--- src/rtl/matmul_pkg.sv ---
// -----------------------------------------------------------------------------
// matmul_pkg
// Shared definitions for the blocked matrix multiplier tile datapath:
//   - default tile geometry (DEF_BLOCK_SIZE x DEF_BLOCK_SIZE, DEF_DATA_WIDTH)
//   - index width helper, sized to hold BLOCK_SIZE so non-power-of-2
//     tiles never rely on natural counter overflow
//   - drain FSM state encoding
//   - packed-tile element offset helper
// -----------------------------------------------------------------------------
package matmul_pkg;

  localparam int DEF_BLOCK_SIZE = 3;
  localparam int DEF_DATA_WIDTH = 16;

  // Width of a row/column index for a given tile dimension.
  function automatic int idx_width(input int block_size);
    return $clog2(block_size + 1);
  endfunction

  localparam int DEF_IDX_W = idx_width(DEF_BLOCK_SIZE);

  // Drain FSM state encoding.
  localparam logic [0:0] ST_IDLE  = 1'b0;
  localparam logic [0:0] ST_DRAIN = 1'b1;

  // Bit offset of element (r,c) inside a row-major packed tile.
  function automatic int elem_offset(input int r, input int c,
                                     input int block_size, input int data_width);
    return (r * block_size + c) * data_width;
  endfunction

endpackage

--- src/rtl/tile_index_counter.sv ---
// -----------------------------------------------------------------------------
// tile_index_counter
// Two-level row/column counter walking a BLOCK_SIZE x BLOCK_SIZE tile in
// row-major order. Shared by the load-side sequencer and the result drain.
//
// Ports:
//   clk        clock, all state on rising edge
//   rst        asynchronous active-low reset (indices -> 0)
//   clear_i    force indices to (0,0); wins over advance_i
//   advance_i  step to the next element
//   row_o      current row index
//   col_o      current column index
//   last_o     current element is (BLOCK_SIZE-1, BLOCK_SIZE-1)
//   wrap_o     advance on the last element this cycle (tile completes)
// -----------------------------------------------------------------------------
module tile_index_counter
  import matmul_pkg::*;
#(
  parameter int BLOCK_SIZE = DEF_BLOCK_SIZE,
  localparam int IDX_W     = idx_width(BLOCK_SIZE)
) (
  input  logic             clk,
  input  logic             rst,
  input  logic             clear_i,
  input  logic             advance_i,
  output logic [IDX_W-1:0] row_o,
  output logic [IDX_W-1:0] col_o,
  output logic             last_o,
  output logic             wrap_o
);

  localparam logic [IDX_W-1:0] LAST_IDX = IDX_W'(BLOCK_SIZE - 1);
  localparam logic [IDX_W-1:0] ONE      = IDX_W'(1);

  logic [IDX_W-1:0] row_q, row_d;
  logic [IDX_W-1:0] col_q, col_d;
  logic             col_end;
  logic             row_end;

  // Wrap is an explicit compare so BLOCK_SIZE need not be a power of two.
  assign col_end = (col_q == LAST_IDX);
  assign row_end = (row_q == LAST_IDX);

  // NOTE: every always_comb output gets a default first so no path leaves it
  // unassigned; otherwise synthesis infers a latch.
  always_comb begin
    row_d = row_q;
    col_d = col_q;
    if (clear_i) begin
      row_d = '0;
      col_d = '0;
    end else if (advance_i) begin
      if (!col_end) begin
        col_d = col_q + ONE;
      end else begin
        col_d = '0;
        row_d = row_end ? '0 : row_q + ONE;
      end
    end
  end

  // NOTE: sequential state uses non-blocking assignments so every flop samples
  // the pre-edge values regardless of statement order.
  always_ff @(posedge clk or negedge rst) begin
    if (!rst) begin
      row_q <= '0;
      col_q <= '0;
    end else begin
      row_q <= row_d;
      col_q <= col_d;
    end
  end

  assign row_o  = row_q;
  assign col_o  = col_q;
  assign last_o = col_end && row_end;
  assign wrap_o = advance_i && col_end && row_end;

endmodule

--- src/rtl/tile_result_drain.sv ---
// -----------------------------------------------------------------------------
// tile_result_drain
// Captures one BLOCK_SIZE x BLOCK_SIZE result tile in a single parallel
// handshake and streams it out row-major, one element per beat, with row/col
// indices and a last flag. A new tile may be captured on the final beat of the
// current one, giving a gapless back-to-back stream.
//
// Ports:
//   clk         clock, all state on rising edge
//   rst         asynchronous active-low reset
//   load_valid  producer offers a complete tile
//   load_ready  drain accepts a tile this cycle (IDLE, or final beat accepted)
//   load_data   packed tile, element (r,c) at elem_offset(r,c,...)
//   out_valid   out_data holds a valid element
//   out_ready   downstream accepts the element
//   out_data    current element
//   out_row     row index of out_data
//   out_col     column index of out_data
//   out_last    out_data is the final element of the tile
//   busy        high while draining
// -----------------------------------------------------------------------------
module tile_result_drain
  import matmul_pkg::*;
#(
  parameter int BLOCK_SIZE = DEF_BLOCK_SIZE,
  parameter int DATA_WIDTH = DEF_DATA_WIDTH,
  localparam int IDX_W     = idx_width(BLOCK_SIZE),
  localparam int TILE_W    = BLOCK_SIZE * BLOCK_SIZE * DATA_WIDTH
) (
  input  logic                  clk,
  input  logic                  rst,
  input  logic                  load_valid,
  output logic                  load_ready,
  input  logic [TILE_W-1:0]     load_data,
  output logic                  out_valid,
  input  logic                  out_ready,
  output logic [DATA_WIDTH-1:0] out_data,
  output logic [IDX_W-1:0]      out_row,
  output logic [IDX_W-1:0]      out_col,
  output logic                  out_last,
  output logic                  busy
);

  logic [0:0]        state_q, state_d;
  logic [TILE_W-1:0] tile_q;
  logic              draining;
  logic              load_fire;
  logic              out_fire;
  logic              idx_last;
  logic              tile_wrap;
  logic [IDX_W-1:0]  row;
  logic [IDX_W-1:0]  col;
  logic [DATA_WIDTH-1:0] elems [BLOCK_SIZE][BLOCK_SIZE];

  assign draining  = (state_q == ST_DRAIN);
  assign out_fire  = draining && out_ready;
  // Only combinational input-to-output path: the final beat frees the slot.
  assign load_ready = !draining || (idx_last && out_ready);
  assign load_fire  = load_valid && load_ready;

  tile_index_counter #(
    .BLOCK_SIZE (BLOCK_SIZE)
  ) u_idx (
    .clk       (clk),
    .rst       (rst),
    .clear_i   (load_fire),
    .advance_i (out_fire),
    .row_o     (row),
    .col_o     (col),
    .last_o    (idx_last),
    .wrap_o    (tile_wrap)
  );

  always_comb begin
    state_d = state_q;
    if (!draining) begin
      if (load_fire) state_d = ST_DRAIN;
    end else if (tile_wrap) begin
      // Final beat accepted: continue straight into a waiting tile.
      state_d = load_valid ? ST_DRAIN : ST_IDLE;
    end
  end

  // NOTE: the tile store is a bank of flops, not a RAM macro, so it is reset
  // along with the control state; out_data is defined to be zero from reset.
  always_ff @(posedge clk or negedge rst) begin
    if (!rst) begin
      state_q <= ST_IDLE;
      tile_q  <= '0;
    end else begin
      state_q <= state_d;
      if (load_fire) tile_q <= load_data;
    end
  end

  // Constant-offset view of the packed tile for a clean 2-D mux.
  for (genvar r = 0; r < BLOCK_SIZE; r++) begin : g_row
    for (genvar c = 0; c < BLOCK_SIZE; c++) begin : g_col
      assign elems[r][c] =
        tile_q[elem_offset(r, c, BLOCK_SIZE, DATA_WIDTH) +: DATA_WIDTH];
    end
  end

  assign out_valid = draining;
  assign busy      = draining;
  assign out_data  = draining ? elems[row][col] : '0;
  assign out_row   = row;
  assign out_col   = col;
  assign out_last  = draining && idx_last;

endmodule

--- config.mk ---
export PLATFORM = asap7
export DESIGN_NAME = tile_result_drain
export DESIGN_NICKNAME = d
export VERILOG_FILES = /design/src/rtl/matmul_pkg.sv /design/src/rtl/tile_index_counter.sv /design/src/rtl/tile_result_drain.sv
export SDC_FILE = /design/constraint.sdc
export NUM_CORES = 1
export LEC_CHECK = 0
export ABC_AREA = 1
export BUFFER_PORTS_ARGS = -buffer_cell BUFx2_ASAP7_75t_R
export CELL_PAD_IN_SITES_DETAIL_PLACEMENT = 1
export CELL_PAD_IN_SITES_GLOBAL_PLACEMENT = 1
export CORE_UTILIZATION = 49
export CORNER = TC
export CTS_BUF_LIST = BUFx16f_ASAP7_75t_R
export CTS_CLUSTER_DIAMETER = 30
export DETAILED_ROUTE_END_ITERATION = 8
export GPL_ROUTABILITY_DRIVEN = 0
export HOLD_SLACK_MARGIN = 6.0
export MAX_ROUTING_LAYER = M5
export PLACE_DENSITY_LB_ADDON = 0.25
export SLEW_MARGIN = 10
export SYNTH_ARGS = -nofsm -noshare
export SYNTH_HDL_FRONTEND = slang
export SYNTH_SLANG_ARGS = --single-unit
export TNS_END_PERCENT = 50
--- constraint.sdc ---
# times in ps, capacitances in fF
create_clock -name clk -period 810 [get_ports clk]
set_input_delay 81 -clock clk [delete_from_list [all_inputs] [get_ports clk]]
set_output_delay 81 -clock clk [all_outputs]
set_load 1 [all_outputs]
==> results of run 1 <==
-- cell families (layout without fill, tap and decap cells) --
family | count (synthesis) | count (layout) | synth area share [%]
other | 1 | 149 | 0.03156
buffers and inverters | 370 | 507 | 14.35
AND/OR/NAND/NOR | 163 | 163 | 10.51
flip-flops | 149 | 149 | 40.76
AO/OA/AOI/OAI | 407 | 407 | 34.35
-- final timing paths --
path | start | cells after the start | end
worst max-delay path | u_idx.row_o[0]$_DFFE_PN0P_ | 7 | out_data[13]
worst min-delay path | rst | 1 | tile_q[20]$_DFFE_PN0P_
worst max register to register | u_idx.row_o[0]$_DFFE_PN0P_ | 7 | tile_q[58]$_DFFE_PN0P_
worst min register to register | tile_q[102]$_DFFE_PN0P_ | 3 | tile_q[102]$_DFFE_PN0P_
max in group asynchronous | rst | 2 | tile_q[36]$_DFFE_PN0P_
min in group clk | load_data[56] | 3 | tile_q[56]$_DFFE_PN0P_
-- worst register-to-register path: stages, from the launching register on --
cell and delay, ps:
DFFASRHQNx1 85, INVx4 72, NOR2x2 122, NAND2x2 52, OAI21x1 23, NAND2x1 25, BUFx3 83, OAI21x1 73
-- stage by stage --
stage	hold WS (ps)	instances
after floorplan	59.84	1238
after global placement	66.61	1466
after detailed placement	67.62	1466
after CTS	33.01	1497
after global routing	33.74	1497
final	31.28	1497
-- layout make-up --
type	count	area [um2]	share of cell area, %
flip-flops and latches	149	56.48	34.89
tie cells	149	6.517	4.026
repair buffers	179	13.43	8.295
clock inverters	14	1.108	0.6845
multi-input cells	570	62.17	38.40
clock buffers	17	5.453	3.368
well taps	122	3.558	2.198
inverters	297	13.17	8.133
-- state kept, by name, indices dropped and copies added (netlist names) --
register / cells
u_idx.col_o: 2
busy: 1
tile_q: 144
u_idx.row_o: 2
-- Yosys cell counts, drive strengths merged --
cell type | count | share of area [%]
DFFASRHQN | 149 | 41
AND2 | 1 | 0.063
NAND2 | 43 | 2.8
AO21 | 2 | 0.13
NOR2 | 117 | 7.5
OA21 | 7 | 0.52
OR2 | 1 | 0.063
AOI21 | 49 | 4.1
TIEHI | 1 | 0.032
INV | 297 | 9.5
BUF | 73 | 4.9
AND4 | 1 | 0.074
OAI22 | 10 | 1.1
OAI21 | 339 | 29
-- report_power, final --
part | internal [W] | switching [W] | leakage [nW]
clock | 0.000150 | 0.000102 | 9.92
sequential | 0.000374 | 0.0000797 | 25.0
combinational | 0.000221 | 0.000398 | 66.8
total | 0.000745 | 0.000579 | 102
-- layer usage --
layer	GRT usage, %	wire length (um)	vias up
M7	-	0	-
M6	-	0	0
M5	3.517	127	0
M4	2.462	250	113
M3	22.88	1593	588
M2	26.16	1226	5577
M1	-	-	3725
==> flow_metrics.env, run 1 <==
export IMPL_synth_seq_cells=149
export IMPL_fin_util_pct=58.71
export IMPL_clock_latency_ps=60
export IMPL_worst_clock_skew_ps=6.392
export IMPL_crit_family="simple AND/OR/NAND/NOR gates"
export IMPL_status="finished, violations left"
export IMPL_seq_area_frac_synth_pct=40.76
export IMPL_area_growth_pct=16.81
export IMPL_core_area_um2=275.7
export IMPL_cap_viol_max_count=0
export IMPL_cp_end_kind="output port"
export IMPL_power_total_w=0.001324
export IMPL_grt_pass1_wl_um=5095
export IMPL_placed_area_um2=155.3
export IMPL_min_period_ps=565.6
export IMPL_fillerInstances=2129
export IMPL_vias=10003
export IMPL_crit_path_cell_trace="INVx4, NOR2x2, NAND2x1, AOI21x1, NOR2x1, AOI21x1, BUFx2"
export IMPL_grt_ovfl_total=0
export IMPL_yosysWarnings=1
export IMPL_holdCritPathClass="in2async"
export IMPL_fin_nets=1511
export IMPL_post_route_period_util_pct=69.83
export IMPL_rsz0062_at_grt="false"
export IMPL_grt_pass1_vias=9706
export IMPL_final_common_cell="OAI21x1"
export IMPL_fmax_mhz=1768
export IMPL_io_pins=172
export IMPL_most_common_layout_cells="OAI21x1, INVx1, BUFx2, DFFASRHQNx1, TIEHIx1"
export IMPL_r2r_slack_ps=264
export IMPL_crit_required_ps=729
export IMPL_numCtsBuffers=17
export IMPL_cts_buffer_depth=2
export IMPL_drtPass1Iterations=3
export IMPL_die_height_um=18.82
export IMPL_die_w_um=18.82
export IMPL_tritoncts="built"
export IMPL_rows=61
export IMPL_layout_drive_gt1_share_pct=16.73
export IMPL_fin_setup_tns_ps=0
export IMPL_syn_area_per_cell_um2=0.1271
export IMPL_path_class="reg2out"
export IMPL_p_per_area_nw_per_um2=8180
export IMPL_routedWlPerCell_um=2.136
export IMPL_worst_slew_pin_slew_ps=322.4
export IMPL_h_tree_depth=4
export IMPL_start_util_pct=50.26
export IMPL_syn_cell_area_um2=138.6
export IMPL_detail_route_antenna_nets=0
export IMPL_setup_violations_final=0
export IMPL_ctsHoldBuffers=0
export IMPL_leakage_nw=101.7
export IMPL_irDropWorstVdd_v=0.003411
export IMPL_worstSetupStartpointType="register"
export IMPL_cts_clk_slew_worst_paths_ps=13
export IMPL_crit_slowest_cell="NOR2x2"
export IMPL_slew_headroom_pct=-0.7597
export IMPL_synthCells=1090
export IMPL_antenna_cells=0
export IMPL_hold_viol=0
export IMPL_ctsResizeCount=0
export IMPL_cts_root_buf="BUFx16f"
export IMPL_finalWorstSetupSlack_ps=244.4
export IMPL_slew_violations=10
export IMPL_cts_setup_buffers=0
export IMPL_grt_max_degree=102
export IMPL_wl_um=3197
export IMPL_critPathArrivalTime_ps=485
export IMPL_final_area_um2=161.9
export IMPL_dp_hpwl_um=2252
export IMPL_cp_num_buf_inv=2
export IMPL_grt_total_usage_pct=14.67
export IMPL_critPathMostFrequentCell="AOI21x1"
export IMPL_clock_sinks=149
export IMPL_initialDrtViolationCount=132
export IMPL_post_route_drc_count=0
export IMPL_failed_checks="slew limit"
export IMPL_via_per_inst=6.682
export IMPL_max_stage_delay_ps=112
export IMPL_dieArea_um2=354.1
export IMPL_numPortBuffers=171
export IMPL_path_max_fanout=43
export IMPL_post_place_ws_ps=272.2
export IMPL_synthDistinctLibCells=22
Note: power is estimated with default switching activity, not from simulation.
==> inputs of run 2 (changes only) <==
CORE_UTILIZATION = 46   (was 49)
clock period = 560 ps   (was 810 ps; I/O delays follow)
==> run 2 against run 1 <==
Compared with the run above:
- the flow now finishes without violations
- via count shrank 0.25%
- total power increased by 45%
- wire length rose by 1.5%
- cell area is 0.99% higher
- clock-buffer cell count unchanged
- worst setup slack got worse by 170 ps
- global-route usage is 0.33 points lower
- combinational power is 44% higher
- core utilization is 3.1 points lower
- sequential share of layout area down 0.34 points
- clock power rose by 44%
- die area increased by 5.8%
- largest power group unchanged
==> flow_metrics.env, run 2 (synthesis results as in run 1) <==
export IMPL_clock_sinks=149
export IMPL_initialDrtViolationCount=184
export IMPL_worstSetupStartpointType="register"
export IMPL_hold_viol=0
export IMPL_finalWorstSetupSlack_ps=78.01
export IMPL_leakage_nw=103.8
export IMPL_final_common_cell="OAI21x1"
export IMPL_layout_drive_gt1_share_pct=17.80
export IMPL_tritoncts="built"
export IMPL_numCtsBuffers=17
export IMPL_cts_root_buf="BUFx16f"
export IMPL_slew_headroom_pct=16.81
export IMPL_fmax_mhz=2075
export IMPL_detail_route_antenna_nets=0
export IMPL_largest_register_ffs=144
export IMPL_core_area_um2=293.9
export IMPL_grt_ovfl_total=0
export IMPL_most_common_layout_cells="OAI21x1, INVx1, BUFx2, DFFASRHQNx1, TIEHIx1"
export IMPL_critPathArrivalTime_ps=426
export IMPL_r2r_slack_ps=113
export IMPL_routedWlPerCell_um=2.136
export IMPL_cap_viol_max_count=0
export IMPL_holdCritPathClass="in2reg"
export IMPL_wl_m4_um=258
export IMPL_critical_path_depth=8
export IMPL_slew_violations=0
export IMPL_dieArea_um2=374.7
export IMPL_worstReg2RegEnd="tile_q[83]$_DFFE_PN0P_"
export IMPL_die_height_um=19.36
export IMPL_fin_util_pct=55.62
export IMPL_via_per_inst=6.569
export IMPL_setup_violations_final=0
export IMPL_crit_required_ps=504
export IMPL_route_m3_wl_um=1611
export IMPL_dp_hpwl_um=2357
export IMPL_post_route_drc_count=0
export IMPL_crit_path_cell_trace="INVx4, NOR2x2, BUFx3, NAND2x1, AOI21x1, NOR2x1, AOI21x1, BUFx2"
export IMPL_path_class="reg2out"
export IMPL_p_per_area_nw_per_um2=11710
export IMPL_path_max_fanout=24
export IMPL_crit_slowest_cell="DFFASRHQNx1"
export IMPL_start_util_pct=47.15
export IMPL_post_route_period_util_pct=86.07
export IMPL_grt_pass1_vias=9607
export IMPL_io_pins=172
export IMPL_cts_clk_slew_worst_paths_ps=13
export IMPL_rows=63
export IMPL_area_growth_pct=17.97
export IMPL_worst_slew_pin_slew_ps=266.2
export IMPL_grt_max_degree=81
export IMPL_h_tree_depth=4
export IMPL_fin_nets=1528
export IMPL_drtPass1Iterations=3
export IMPL_rsz0062_at_grt="false"
export IMPL_top_register="tile_q"
export IMPL_min_period_ps=482.0
export IMPL_clock_latency_ps=59
export IMPL_grt_pass1_wl_um=5108
export IMPL_hold_path_end="tile_q[5]$_DFFE_PN0P_"
export IMPL_critPathMostFrequentCell="AOI21x1"
export IMPL_max_stage_delay_ps=80
export IMPL_r2r_cells=7
export IMPL_cp_num_buf_inv=3
export IMPL_worstHoldStart="load_data[5]"
export IMPL_status="complete, no violations"
export IMPL_routedLengthm2_um=1258
export IMPL_vias=9978
export IMPL_r2r_start="u_idx.row_o[0]$_DFFE_PN0P_"
export IMPL_post_place_ws_ps=132.3
export IMPL_fin_setup_tns_ps=0
export IMPL_antenna_cells=0
export IMPL_cts_buffer_depth=2
export IMPL_whs_ps=11.30
export IMPL_worst_clock_skew_ps=4.779
export IMPL_grt_total_usage_pct=14.35
export IMPL_numPortBuffers=171
export IMPL_die_w_um=19.36
export IMPL_irDropWorstVdd_v=0.004854
export IMPL_cp_end_kind="output port"
export IMPL_holdPathStages=3
export IMPL_wl_um=3244
export IMPL_crit_family="buffers and inverters"
==> run 2: changes by cell type in the layout (fill, tap and decap cells not counted), sizes merged <==
| cell | before | now |
|---|---|---|
| BUF | 196 | 213 |
| INV | 311 | 312 |
==> run 2: cell type report <==
cell class	instances	area [um2]
clock buffer	17	5.453
clock inverter	15	1.123
fill	2244	130.4
inverter	297	13.17
multi-input combinational	570	62.17
sequential	149	56.48
tap	126	3.674
tie	149	6.517
timing repair buffer	196	14.90
==> run 2: timing repair <==
| action | in CTS | in global routing |
|---|---|---|
| resized for setup | 0 | 0 |
| setup endpoints to repair | 0 | 0 |
| setup buffers | 0 | 0 |
| hold buffers | 9 | 0 |
| endpoints found under the hold margin | 9 | 0 |
==> run 2: worst max-delay path by stage <==
stage | startpoint | endpoint | slack, ps
5_1_grt | u_idx.row_o[0]$_DFFE_PN0P_ | out_data[14] | 63
6_report | u_idx.row_o[0]$_DFFE_PN0P_ | out_data[14] | 78
3_3_place_gp | u_idx.row_o[0]$_DFFE_PN0P_ | u_idx.col_o[1]$_DFFE_PN0P_ | 145
2_1_floorplan | u_idx.col_o[1]$_DFFE_PN0P_ | out_data[0] | 269
4_1_cts | u_idx.row_o[0]$_DFFE_PN0P_ | out_data[2] | 78
3_5_place_dp | u_idx.row_o[0]$_DFFE_PN0P_ | u_idx.col_o[1]$_DFFE_PN0P_ | 132
==> run 2: through the flow <==
| step | total power, W | area, um2 | cells |
|---|---|---|---|
| floorplan | 0.001400 | 145.1 | 1238 |
| global placement | 0.001542 | 156.3 | 1478 |
| detailed placement | 0.001560 | 156.3 | 1478 |
| CTS | 0.001926 | 163.5 | 1519 |
| global route | 0.001994 | 163.5 | 1519 |
| finish | 0.001915 | 163.5 | 1519 |
==> run 2: per-layer routing <==
layer | up-vias | share of wire [%] | GRT usage (%)
M1 | 3760 | - | -
M2 | 5566 | 39 | 26.07
M3 | 541 | 50 | 22.36
M4 | 111 | 8.0 | 2.587
M5 | 0 | 3.5 | 2.705
M6 | 0 | 0 | -
M7 | - | 0 | -
==> run 2: report_power, final <==
part,leakage [nW],total (W),switching [W],internal [W]
Sequential,25.0,0.000658,0.000117,0.000541
Combinational,69.0,0.000893,0.000574,0.000319
Clock,9.90,0.000364,0.000147,0.000217
Total,104,0.00191,0.000838,0.00108
==> run 2: tightest hold or removal path, cell delays in order <==
cell and delay [ps]:
BUFx2 15, INVx1 9, OAI21x1 9
